<file path="src/rtl/gcd_ci_pkg.sv">
// Shared types and defaults for the GCD custom-instruction master.
package gcd_ci_pkg;

    typedef enum logic [1:0] {IDLE, ISSUE, WAIT, RESP} gcd_mst_state_t;

    localparam int GCD_DATA_W      = 32;
    localparam int GCD_TIMEOUT_DEF = 4096;

endpackage

</file>
<file path="src/rtl/ci_timeout_ctr.sv">
// Cycle counter bounding how long the master waits for the slave's done pulse.
module ci_timeout_ctr #(
    parameter int TIMEOUT_CYC = 4096
) (
    input  logic clk,
    input  logic reset,
    input  logic clear,
    input  logic enable,
    output logic tc
);

    localparam int CW = $clog2(TIMEOUT_CYC) + 1;

    logic [CW-1:0] count;

    // Holds at terminal count so a stalled enable can never wrap back to zero.
    always_ff @(posedge clk) begin
        if (reset || clear)
            count <= '0;
        else if (enable && !tc)
            count <= count + 1'b1;
    end

    assign tc = (count == CW'(TIMEOUT_CYC - 1));

endmodule

</file>
<file path="src/rtl/gcd_ci_master.sv">
// Drives a multicycle GCD CI slave from a valid/ready request port and returns
// the result on a valid/ready response port, with zero-operand bypass and timeout.
module gcd_ci_master
    import gcd_ci_pkg::*;
#(
    parameter int DATA_W      = GCD_DATA_W,
    parameter int TIMEOUT_CYC = GCD_TIMEOUT_DEF
) (
    input  logic              csi_clk,
    input  logic              rsi_reset,
    input  logic              req_valid,
    output logic              req_ready,
    input  logic [DATA_W-1:0] req_a,
    input  logic [DATA_W-1:0] req_b,
    output logic              ci_start,
    output logic [DATA_W-1:0] ci_dataa,
    output logic [DATA_W-1:0] ci_datab,
    input  logic              ci_done,
    input  logic [DATA_W-1:0] ci_result,
    output logic              rsp_valid,
    input  logic              rsp_ready,
    output logic [DATA_W-1:0] rsp_result,
    output logic              rsp_timeout,
    output logic              rsp_bypass,
    output logic              busy
);

    gcd_mst_state_t state;
    logic           tc;

    ci_timeout_ctr #(.TIMEOUT_CYC(TIMEOUT_CYC)) u_timeout (
        .clk    (csi_clk),
        .reset  (rsi_reset),
        .clear  (state == ISSUE),
        .enable (state == WAIT),
        .tc     (tc)
    );

    assign req_ready = (state == IDLE);
    assign busy      = (state != IDLE);

    always_ff @(posedge csi_clk) begin
        if (rsi_reset) begin
            state       <= IDLE;
            ci_start    <= 1'b0;
            ci_dataa    <= '0;
            ci_datab    <= '0;
            rsp_valid   <= 1'b0;
            rsp_result  <= '0;
            rsp_timeout <= 1'b0;
            rsp_bypass  <= 1'b0;
        end else begin
            ci_start <= 1'b0;
            case (state)
                IDLE: begin
                    if (req_valid) begin
                        rsp_timeout <= 1'b0;
                        rsp_bypass  <= 1'b0;
                        // A zero operand would keep the slave iterating forever.
                        if (req_a == '0 || req_b == '0) begin
                            rsp_result <= req_a | req_b;
                            rsp_bypass <= 1'b1;
                            rsp_valid  <= 1'b1;
                            state      <= RESP;
                        end else begin
                            ci_dataa <= req_a;
                            ci_datab <= req_b;
                            ci_start <= 1'b1;
                            state    <= ISSUE;
                        end
                    end
                end
                ISSUE: state <= WAIT;
                WAIT: begin
                    // A done arriving on the terminal-count cycle still counts.
                    if (ci_done) begin
                        rsp_result <= ci_result;
                        rsp_valid  <= 1'b1;
                        state      <= RESP;
                    end else if (tc) begin
                        rsp_result  <= '0;
                        rsp_timeout <= 1'b1;
                        rsp_valid   <= 1'b1;
                        state       <= RESP;
                    end
                end
                RESP: begin
                    if (rsp_ready) begin
                        rsp_valid <= 1'b0;
                        state     <= IDLE;
                    end
                end
                default: state <= IDLE;
            endcase
        end
    end

endmodule
</file>
<file path="config.mk">
export PLATFORM = asap7
export DESIGN_NAME = gcd_ci_master
export DESIGN_NICKNAME = d
export VERILOG_FILES = /design/src/rtl/gcd_ci_pkg.sv /design/src/rtl/ci_timeout_ctr.sv /design/src/rtl/gcd_ci_master.sv
export SDC_FILE = /design/constraint.sdc
export NUM_CORES = 1
export LEC_CHECK = 0
export BUFFER_PORTS_ARGS = -buffer_cell BUFx2_ASAP7_75t_R
export CAP_MARGIN = 20
export CORE_ASPECT_RATIO = 0.8
export CORE_MARGIN = 1.2
export CORE_UTILIZATION = 55
export CORNER = BC
export DETAILED_ROUTE_END_ITERATION = 7
export HOLD_SLACK_MARGIN = 3.0
export PLACE_DENSITY = 0.83
export SETUP_SLACK_MARGIN = 5.0
export SLEW_MARGIN = 20
export SYNTH_ARGS = -nofsm -noshare
export SYNTH_HDL_FRONTEND = slang
export SYNTH_HIERARCHICAL = 1
export SYNTH_MINIMUM_KEEP_SIZE = 0
export SYNTH_SLANG_ARGS = --single-unit
</file>
<file path="constraint.sdc">
# times in ps, capacitances in fF
create_clock -name csi_clk -period 369 [get_ports csi_clk]
set_input_delay 73.8 -clock csi_clk [delete_from_list [all_inputs] [get_ports csi_clk]]
set_output_delay 73.8 -clock csi_clk [all_outputs]
set_load 2 [all_outputs]
</file>
==> After elaboration in Yosys (flattened, before gate mapping) <==
Index checks and enable logic that the tools add are counted.
{ "classes": {"add_sub_neg": 1, "n_eq_ne": 10, "muxes": 22, "n_bitwise": 4, "n_reduce_logical": 17} }
{ "ops": {"columns": ["op", "count"], "rows": [
  ["$mux 32", 4],
  ["$logic_not 32->1", 2],
  ["$pmux 32 s2", 1],
  ["$or 32x32->32", 1],
  ["$add 13x1->13 const B", 1],
  ["$eq 13x12->1 const B", 1],
  ["$mux 2", 5],
  ["$mux 1", 9],
  ["$ne 2x2->1 const B", 4],
  ["$pmux 2 s4", 1],
  ["$reduce_and 4->1", 2],
  ["$reduce_and 3->1", 2],
  ["$reduce_and 5->1", 1],
  ["$eq 2x2->1 const B", 2],
  ["$reduce_bool 2->1", 2],
  ["$ne 3x3->1 const B", 1],
  ["$not 1->1", 3],
  ["$pmux 1 s3", 1],
  ["$reduce_bool 3->1", 1],
  ["$reduce_or 3->1", 1],
  ["$eq 2x1->1 const B", 1],
  ["$logic_not 2->1", 1],
  ["$logic_or 1x1->1", 2],
  ["$ne 2x1->1 const B", 1],
  ["4 further kinds", 4]
]} }
{ "totals": {"register_bits": 115, "input_bits": 101, "out_inout_bits": 102, "elab_cells": 63} }

==> Depth between registers and ports, before layout <==
Gate-level depths: netlist of the first run.
{ "logic_depth": {"word_depth": 5, "mapped_depth": 10} }

==> By module <==
The synthesis of the first run kept the hierarchy.
{ "by_module_without_submodules": {"columns": ["module", "n_inst", "cells_each", "area_per_inst_um2"], "rows": [
  ["gcd_ci_master", 1, 811, 94.887],
  ["ci_timeout_ctr", 1, 80, 10.264]
]} }

==> Worst setup path after synthesis of the first run <==
No wires, ideal clock.
{ "synth_timing": {"path_kind": "register to register", "start": "reg u_timeout.count[8]", "end": "reg rsp_result[11]", "arrival_ps": 273.1, "required_ps": 358.7, "path_slack_ps": 85.5, "path_stages_with_launch": 11, "synth_period_minus_slack_ps": 283.5, "cell_sequence": "DFFHQNx1 -> OR4x2 -> OR4x1 -> NOR3x1 -> OR3x1 -> OA211x2 -> BUFx3 -> BUFx4f -> BUFx2 -> NOR3x1 -> OR4x1"} }
{ "synth_via": {"elab_chain_len": 3} }
{ "synth_lines": {"columns": ["item", "line", "source"], "rows": [
  ["start, declared", "ci_timeout_ctr.sv:14", "logic [CW-1:0] count;"],
  ["start signal, assigned", "ci_timeout_ctr.sv:21", "count <= count + 1'b1;"],
  ["$eq 13x12->1", "ci_timeout_ctr.sv:24", "assign tc = (count == CW'(TIMEOUT_CYC - 1));"],
  ["named net tc", "gcd_ci_master.sv:29", "logic tc;"],
  ["$ne 3x3->1 (no source line)", null, null],
  ["$reduce_and 4->1 (no source line)", null, null],
  ["end signal, assigned", "gcd_ci_master.sv:61", "rsp_result <= req_a | req_b;"],
  ["end signal, assigned", "gcd_ci_master.sv:77", "rsp_result <= ci_result;"],
  ["end, declared", "gcd_ci_master.sv:22", "output logic [DATA_W-1:0] rsp_result,"]
]} }
The timed path passes the listed nets, and every way through them passes these cells.
A chain may end at the register's enable or synchronous reset.

==> Worst setup path in the final report of the first run <==
{ "layout_timing": {"start": "reg state[1]", "end": "out req_ready"} }
{ "layout_via": {"elab_chain_len": 1} }
{ "layout_lines": {"columns": ["item", "line", "source"], "rows": [
  ["start, declared", "gcd_ci_master.sv:28", "gcd_mst_state_t state;"],
  ["start signal, assigned", "gcd_ci_master.sv:44", "state <= IDLE;"],
  ["start signal, assigned", "gcd_ci_master.sv:64", "state <= RESP;"],
  ["start signal, assigned", "gcd_ci_master.sv:69", "state <= ISSUE;"],
  ["$logic_not 2->1", "gcd_ci_master.sv:39", "assign req_ready = (state == IDLE);"],
  ["end, declared", "gcd_ci_master.sv:12", "output logic req_ready,"]
]} }
Every way passes these cells.

==> results of run 1 <==
area by class of cell:
cell class                 count  area (sq um)  share of cell area
clock buffer                  28         6.926             0.05552
clock inverter                 4        0.3208            0.002571
inverter                     117         5.132             0.04114
multi-input combinational    566         59.21              0.4746
sequential                   115         33.53              0.2688
tap                           90         2.624             0.02104
timing repair buffer         222         17.00              0.1363
registers in the layout, summed over array words and instances (netlist names):
signal and flops:
rsp_valid 1, ci_start 1, ci_dataa 32, ci_datab 32, state 2, u_timeout/count 13, rsp_bypass 1, rsp_timeout 1
rsp_result 32
worst paths after layout:
check / endpoint / start / cells after the start / slack (ps)
max: req_ready / state[1] / 3 / 46
min: rsp_bypass / rsp_bypass / 1 / 42
max reg2reg: rsp_result[24] / state[1] / 6 / 76
min reg2reg: rsp_bypass / rsp_bypass / 1 / 42
metrics by stage:
| stage | utilization | total power [mW] | cell area (sq um) |
|---|---|---|---|
| after global routing | 0.6671 | 1.803 | 124.7 |
| final | 0.6671 | 1.769 | 124.7 |
| after global placement | 0.6284 | 1.008 | 117.5 |
| after CTS | 0.6671 | 1.766 | 124.7 |
| after floorplan | - | 0.9024 | 105.2 |
| after detailed placement | 0.6284 | 1.010 | 117.5 |
Yosys cell counts:
library cell / number
BUFx4f: 1
AO21x1: 41
BUFx6f: 6
AO22x1: 1
OR4x2: 2
OR4x1: 119
NAND3x2: 1
AND2x2: 38
AOI21x1: 4
AND3x1: 9
AOI211x1: 1
OA21x2: 37
OR3x1: 38
NOR2x1: 15
NAND2x1: 3
OR2x2: 41
AND5x1: 32
DFFHQNx1: 115
OAI22x1: 1
OAI21x1: 4
AND3x2: 1
BUFx3: 4
INVx1: 117
OA211x2: 72
OR5x1: 1
BUFx2: 82
NOR3x1: 36
AND4x1: 69
layer usage:
metal  vias to the layer above  global-route usage
M2                        4964              0.3135
M5                           0             0.03646
M6                           0                   0
M3                         956              0.2091
M4                         133             0.06201
M7                           -                   0
M1                        3569                   -
logic make-up after synthesis:
| logic type | count (synthesis) | share of synthesized area |
|---|---|---|
| simple gates | 405 | 0.3998 |
| buf+inv | 210 | 0.1183 |
| compound gates | 161 | 0.1631 |
| flops | 115 | 0.3189 |
report_power, final:
part / switching (mW) / total (mW) / internal, mW
sequential: 0.0320 / 0.586 / 0.554
clock: 0.224 / 0.769 / 0.545
combinational: 0.220 / 0.414 / 0.194
total: 0.476 / 1.77 / 1.29
cell usage in the layout, fill, tap and decap left out, types with 11 or more instances in the layout:
master,n
NOR2x1,15
DFFHQNx1,115
OR4x1,119
AO21x1,41
AND2x2,38
AND5x1,32
INVx1,116
OR3x1,38
BUFx10,16
OR2x2,41
OA211x2,72
OA21x2,37
AND4x1,67
NOR3x1,36
BUFx2,202
BUFx3,11
==> impl_metrics.csv, run 1 <==
group,metric,value,unit
layout,area_delta_synth_final,18.64,%
drt,drt_first_iter_violations,302,
yosys,synth_top_area_cell,"DFFHQNx1",
yosys,syn-cell-area,105.2,sq um
yosys,syn_nets,992,
yosys,seq_area_frac_synth,0.3189,
clocking,cts_setup_buffers,0,
critical_path,crit_type,"register to output port",
clocking,cts_tree,"built",
placement,hpwl,2022,um
critical_path,cpMaxStageDelayCell,"DFFHQNx1",
clocking,clockBufferDepth,2,
drt,drc,0,
yosys,yosys-top-cells-area,"DFFHQNx1, OR4x1, OA211x2, AND4x1, BUFx2",
yosys,synth_top_area_share,0.3189,
clocking,clockRootBuffer,"BUFx4",
timing,setup_tns,0,ps
critical_path,endpoint_kind,"output port",
floorplan,die_area,263.7,sq um
layout,final-instance-count-excl-fill,1142,
floorplan,num_rows,45,
timing,period_share,0.8753,
clocking,clock-sinks,115,
clocking,cts_resized,0,
timing,rsz0062_at_grt,"false",
flow_run,drv_cap,0,
drt,first_pass_iters,4,
drt,vias_per_cell,8.426,
layout,drive_gt1_frac,0.4268,
clocking,cts_hold_buffers,0,
critical_path,path_cells,"NAND2x1, INVx1, BUFx2",
timing,setup_ws,46.02,ps
floorplan,die_h,14.77,um
global_route,grt_pass1_vias,8455,
yosys,synth_seq_cells,115,
drt,drt_wl_total,2860,um
timing,max_freq,3096,MHz
yosys,yosysUniqueCellTypes,28,
critical_path,worstPathRequired,295,ps
timing,slew_viol_final,0,
yosys,synthCells,891,
drt,ant_nets,0,
placement,place_congestion,0.6148,
timing,worst_pin_slew,147.0,ps
timing,fin_crit,323.0,ps
yosys,syn_area_per_cell,0.1180,sq um
floorplan,ios,203,
placement,dp_cells,1110,
yosys,ys_warn_count,33,
power_and_ir_drop,p_per_area,14180,nW/um^2
clocking,htree_levels,4,
layout,n_fill_cell,986,
drt,routedWlPerCell,2.504,um
critical_path,slowest_delay,75,ps
drt,vias,9622,
global_route,grt_pass1_wl,4297,um
placement,place_ws,82.52,ps
critical_path,crit_family,"flip-flops",
layout,diodes,0,
critical_path,critPathMaxFanout,18,
hold_path,min_path_type,"register to register",
drt,dr_wl_m3,1169,um
power_and_ir_drop,leakagePower,85.29,nW
timing,setup_violations,0,
clocking,numCtsBuffers,17,
critical_path,critPathBufInv,2,
critical_path,cp.arrival,249,ps
drt,route.m4.wl,502,um
drt,wl_m2,1059,um
global_route,track_usage,0.1262,
global_route,grt.overflow.total,0,
drt,dr.max_layer_used,"M5",
floorplan,coreArea,187.0,sq um
power_and_ir_drop,vdd_ir_drop_max,6.099,mV
run_status,status,"finished clean",
clocking,clock_latency,64,ps
timing,finClkSkew,6.720,ps
timing,timing.final.hold_violations,0,
floorplan,start_util,0.5623,
layout,nets,1140,
placement,port_buffers,202,
timing,hold_ws,41.97,ps
floorplan,die_x,17.86,um
clocking,clk_pin_slew,11,ps
global_route,grt_max_degree,68,
critical_path,start_kind,"register",
timing,timing.slew.headroom,0.5406,
(Power assumes the default switching activity.)
==> inputs of run 2 (changes only) <==
- CORE_UTILIZATION: 55 -> 50
- PLACE_DENSITY: 0.83 -> 0.76
==> run 2 against run 1 <==
Against the previous run: register-to-register slack worse by 5 ps; first-iteration DRC count down 17%; via count down 2.1%; worst setup slack better by 18 ps; clock power down 11%; flip-flop and latch count unchanged; fmax up 5.8%; critical path type unchanged; count of clock-buffer cells in the layout down 5; non-clock buffer count up 1; combinational power up 1%; design area down 0.39%.
==> impl_metrics.csv, run 2 (synthesis results as in run 1) <==
group,metric,value,unit
timing,setup_violations,0,
critical_path,critPathMaxFanout,34,
critical_path,r2r_start,"u_timeout/count[8]",
global_route,grt_pass1_wl,4427,um
drt,drc,0,
power_and_ir_drop,p_int,1.190,mW
floorplan,die_x,18.61,um
floorplan,die_area,286.1,sq um
layout,final_util,0.6065,
critical_path,regToRegEndpoint,"rsp_result[18]",
clocking,cts_tree,"built",
timing,rsz0062_at_grt,"false",
drt,vias,9417,
layout,largestRegisters,"ci_dataa x32, ci_datab x32, rsp_result x32",
clocking,htree_levels,4,
layout,final_common_cell,"BUFx2",
power_and_ir_drop,p_per_area,13540,nW/um^2
placement,dp_cells,1115,
drt,vias_per_cell,8.210,
clocking,clockRootBuffer,"BUFx4",
timing,max_freq,3275,MHz
layout,nets,1141,
layout,stdcell_area,124.3,sq um
timing,fin_crit,305.3,ps
global_route,grt_max_degree,73,
clocking,cts_hold_buffers,0,
critical_path,startpoint,"state[1]",
critical_path,start_kind,"register",
timing,timing.slew.headroom,0.5652,
drt,wl_m2,1141,um
critical_path,slowest_delay,55,ps
clocking,numCtsBuffers,17,
clocking,clock_latency,62,ps
clocking,clock-sinks,115,
power_and_ir_drop,fin_total_pwr,1.682,mW
power_and_ir_drop,pwr-share-clk,0.405,
power_and_ir_drop,vdd_ir_drop_max,5.799,mV
drt,ant_nets,0,
timing,setup_tns,0,ps
timing,worst_pin_slew,139.1,ps
drt,drt_wl_total,2923,um
timing,finClkSkew,3.441,ps
floorplan,start_util,0.5132,
critical_path,endpoint_kind,"output port",
drt,route.m4.wl,465,um
layout,n_fill_cell,1079,
global_route,grt.overflow.total,0,
timing,hold_ws,42.06,ps
clocking,cts_resized,0,
placement,place_ws,74.85,ps
power_and_ir_drop,p_comb_frac,0.249,
placement,dpl-instance-area,117.7,sq um
drt,first_pass_iters,4,
drt,drt_first_iter_violations,252,
global_route,track_usage,0.1209,
timing,period_share,0.8274,
drt,routedWlPerCell,2.548,um
layout,drive_gt1_frac,0.4274,
critical_path,cp.arrival,232,ps
power_and_ir_drop,seqPwrFrac,0.346,
critical_path,cpMaxStageDelayCell,"DFFHQNx1",
critical_path,rrSetupSlack,71,ps
power_and_ir_drop,switching_share,0.2925,
clocking,clk_pin_slew,12,ps
timing,timing.final.hold_violations,0,
layout,area_delta_synth_final,18.18,%
floorplan,ios,203,
global_route,grt_pass1_vias,8493,
drt,dr_wl_m3,1191,um
placement,place_congestion,0.5717,
layout,final_cell_mix,"BUFx2, OR4x1, INVx1, DFFHQNx1, OA211x2",
floorplan,die_h,15.37,um
critical_path,crit_type,"register to output port",
hold_path,min_path_type,"register to register",
flow_run,drv_cap,0,
clocking,cts_setup_buffers,0,
power_and_ir_drop,p_sw,0.4920,mW
critical_path,worstPathRequired,295,ps
timing,slew_viol_final,0,
critical_path,endpoint,"req_ready",
critical_path,path_cells,"BUFx3, NAND2x1, INVx1, BUFx2",
clocking,clockBufferDepth,2,
layout,diodes,0,
placement,hpwl,2036,um
timing,setup_ws,63.69,ps
placement,port_buffers,202,
floorplan,coreArea,204.9,sq um
critical_path,worstRegToRegCells,9,
power_and_ir_drop,leakagePower,84.43,nW
run_status,status,"finished clean",
floorplan,num_rows,47,
layout,final-instance-count-excl-fill,1147,
==> run 2: how the worst min path moves through the flow <==
stage                from          to  slack, ps  depth (start not counted)
5_1_grt         req_valid   rsp_valid         43                          4
3_5_place_dp   rsp_bypass  rsp_bypass         41                          1
6_report       rsp_bypass  rsp_bypass         42                          1
4_1_cts        rsp_bypass  rsp_bypass         41                          1
2_1_floorplan  rsp_bypass  rsp_bypass         39                          1
3_3_place_gp   rsp_bypass  rsp_bypass         41                          1
==> run 2: area by class of cell <==
type                            count  area, sq um  area share
Tap cell                           94        2.741     0.02206
Timing Repair Buffer              223        17.09      0.1375
Multi-Input combinational cell    566        59.21      0.4765
Clock buffer                       23        5.468     0.04400
Inverter                          117        5.132     0.04130
Sequential cell                   115        33.53      0.2699
Clock inverter                      9        1.094    0.008800
==> run 2: power groups by stage <==
stage,Combinational (mW),Sequential [mW],Clock [mW]
floorplan,0.308,0.594,0
global placement,0.414,0.596,0
detailed placement,0.415,0.596,0
CTS,0.417,0.582,0.683
global route,0.435,0.584,0.701
finish,0.419,0.582,0.682
==> run 2: metal layers <==
| layer | global-route usage | part of all wire |
|---|---|---|
| M2 | 0.3077 | 0.39 |
| M3 | 0.1979 | 0.41 |
| M4 | 0.05745 | 0.16 |
| M5 | 0.03363 | 0.043 |
| M6 | 0 | 0 |
| M7 | 0 | 0 |
==> run 2: critical path: cells and delay by family (launching register included) <==
kind | cells | cell delay [ps]
simple gates | 1 | 36
buf+inv | 3 | 72
flops | 1 | 55
==> inputs of run 3 (changes only) <==
- clock period: 369 -> 292 ps (I/O delays scaled with it)
==> run 3 against run 2 <==
Against the previous run: critical path depth up 5; register-to-register slack got worse by 58 ps; global-route usage barely moved; worst hold slack worse by 13 ps; critical path type is now register to register; worst setup slack worse by 51 ps; design area grew 0.93%; sequential share of layout area down 0.25 points; largest power group unchanged; combinational power is 27% higher; utilization up 0.56 points; first-iteration DRC count is 8.3% higher.
==> impl_metrics.csv, run 3 (synthesis results as in run 1) <==
group,metric,value,unit
placement,hpwl,2092,um
hold_path,whs_endpoint,"rsp_valid",
power_and_ir_drop,p_int,1.548,mW
flow_run,drv_cap,0,
hold_path,min_path_type,"input pin to register",
layout,area_delta_synth_final,19.27,%
layout,drive_gt1_frac,0.4322,
critical_path,slowest_delay,45,ps
floorplan,start_util,0.5132,
layout,largestRegisters,"ci_dataa x32, ci_datab x32, rsp_result x32",
floorplan,die_area,286.1,sq um
drt,routedWlPerCell,2.539,um
power_and_ir_drop,p_sw,0.6206,mW
power_and_ir_drop,seqPwrFrac,0.340,
critical_path,critPathBufInv,1,
power_and_ir_drop,switching_share,0.2862,
floorplan,die_h,15.37,um
power_and_ir_drop,vdd_ir_drop_max,6.897,mV
drt,vias,9420,
critical_path,critPathMaxFanout,21,
timing,max_freq,3584,MHz
floorplan,die_x,18.61,um
clocking,clockRootBuffer,"BUFx4",
layout,multi_input_area,59.21,sq um
clocking,clock-sinks,115,
layout,n_fill_cell,1121,
critical_path,rrSetupSlack,13,ps
timing,rsz0062_at_grt,"false",
floorplan,ios,203,
layout,nets,1150,
layout,diodes,0,
run_status,status,"finished clean",
power_and_ir_drop,leakagePower,85.59,nW
drt,drc,0,
clocking,cts_hold_buffers,0,
critical_path,cp_common_cell,"OR4x1",
drt,drt_first_iter_violations,273,
critical_path,start_kind,"register",
timing,finClkSkew,3.016,ps
floorplan,coreArea,204.9,sq um
critical_path,worstRegToRegCells,9,
global_route,grt_pass1_wl,4439,um
critical_path,worstPathRequired,344,ps
timing,period_share,0.9556,
clocking,clk_pin_slew,12,ps
timing,fin_crit,279.0,ps
critical_path,cpMaxStageDelayCell,"DFFHQNx1",
timing,timing.slew.headroom,0.5768,
drt,first_pass_iters,4,
power_and_ir_drop,fin_total_pwr,2.169,mW
critical_path,regToRegEndpoint,"rsp_result[9]",
critical_path,path_cells,"OR4x2, OR4x1, NOR3x1, OR3x1, OA211x2, BUFx3, AND4x1, OA21x2, OR4x1",
global_route,grt_max_degree,67,
drt,ant_nets,0,
clocking,clock_latency,61,ps
critical_path,endpoint_kind,"register",
power_and_ir_drop,p_per_area,17290,nW/um^2
hold_path,hp-start,"req_valid",
global_route,grt.overflow.total,0,
timing,slew_viol_final,0,
critical_path,crit_family,"simple AND/OR/NAND/NOR gates",
floorplan,num_rows,47,
clocking,clockBufferDepth,2,
timing,timing.final.hold_violations,0,
clocking,htree_levels,4,
hold_path,min_delay_path_depth,4,
layout,final_common_cell,"BUFx2",
clocking,numCtsBuffers,17,
placement,place_congestion,0.5605,
critical_path,crit_type,"register to register",
layout,final_cell_mix,"BUFx2, OR4x1, INVx1, DFFHQNx1, OA211x2",
timing,setup_tns,0,ps
clocking,cts_resized,0,
timing,setup_violations,0,
placement,port_buffers,202,
critical_path,cp.arrival,331,ps
power_and_ir_drop,pwr-share-clk,0.414,
clocking,cts_setup_buffers,0,
global_route,grt_pass1_vias,8453,
drt,vias_per_cell,8.149,
global_route,track_usage,0.1210,
timing,worst_pin_slew,135.4,ps
clocking,cts_tree,"built",
critical_path,r2r_start,"u_timeout/count[9]",
layout,seqCellArea,33.53,sq um
drt,drt_wl_total,2935,um
power_and_ir_drop,p_comb_frac,0.246,
-- run 3: layout make-up --
class | count | share of cell area
inverters | 117 | 0.04092
multi-input cells | 566 | 0.4721
well taps | 94 | 0.02186
flip-flops and latches | 115 | 0.2674
clock inverters | 8 | 0.008021
clock buffers | 24 | 0.04673
repair buffers | 232 | 0.1430
-- run 3: per-stage QoR --
step                setup WS [ps]  std cells    util  hold slack (ps)  instance area [sq um]
floorplan                   8.548        891       -            39.18                  105.2
global placement            17.10       1124  0.5786            40.87                  118.6
detailed placement          13.97       1124  0.5786            41.75                  118.6
CTS                         17.00       1156  0.6121            27.31                  125.4
global route                10.59       1156  0.6121            27.71                  125.4
finish                      12.97       1156  0.6121            28.84                  125.4
-- run 3: per-layer routing --
metal,routed length (um),vias up,track usage
M6,0,0,0
M7,0,-,0
M2,1148,4857,0.3009
M4,454,145,0.05882
M5,140,2,0.03508
M1,-,3589,-
M3,1191,827,0.2013
-- run 3: how the worst max path moves through the flow --
| stage | start | end | slack (ps) | cells after the start |
|---|---|---|---|---|
| 2_1_floorplan | u_timeout/count[8] | rsp_result[11] | 9 | 10 |
| 3_3_place_gp | u_timeout/count[9] | rsp_result[10] | 17 | 9 |
| 3_5_place_dp | u_timeout/count[9] | rsp_result[9] | 14 | 9 |
| 4_1_cts | u_timeout/count[9] | rsp_result[9] | 17 | 9 |
| 5_1_grt | u_timeout/count[9] | rsp_result[9] | 11 | 9 |
| 6_report | u_timeout/count[9] | rsp_result[9] | 13 | 9 |
-- run 3: power by group through the flow --
stage                     Sequential [mW]  Combinational, mW  Clock, mW
after floorplan                     0.751              0.390          0
after global placement              0.753              0.529          0
after detailed placement            0.754              0.530          0
after CTS                           0.737              0.533      0.901
after global routing                0.740              0.557      0.921
final                               0.737              0.534      0.898
-- run 3: worst min-delay path, cell delays in order --
cell and delay (ps):
BUFx2 15, NOR2x1 8, OR4x1 13, OAI22x1 7
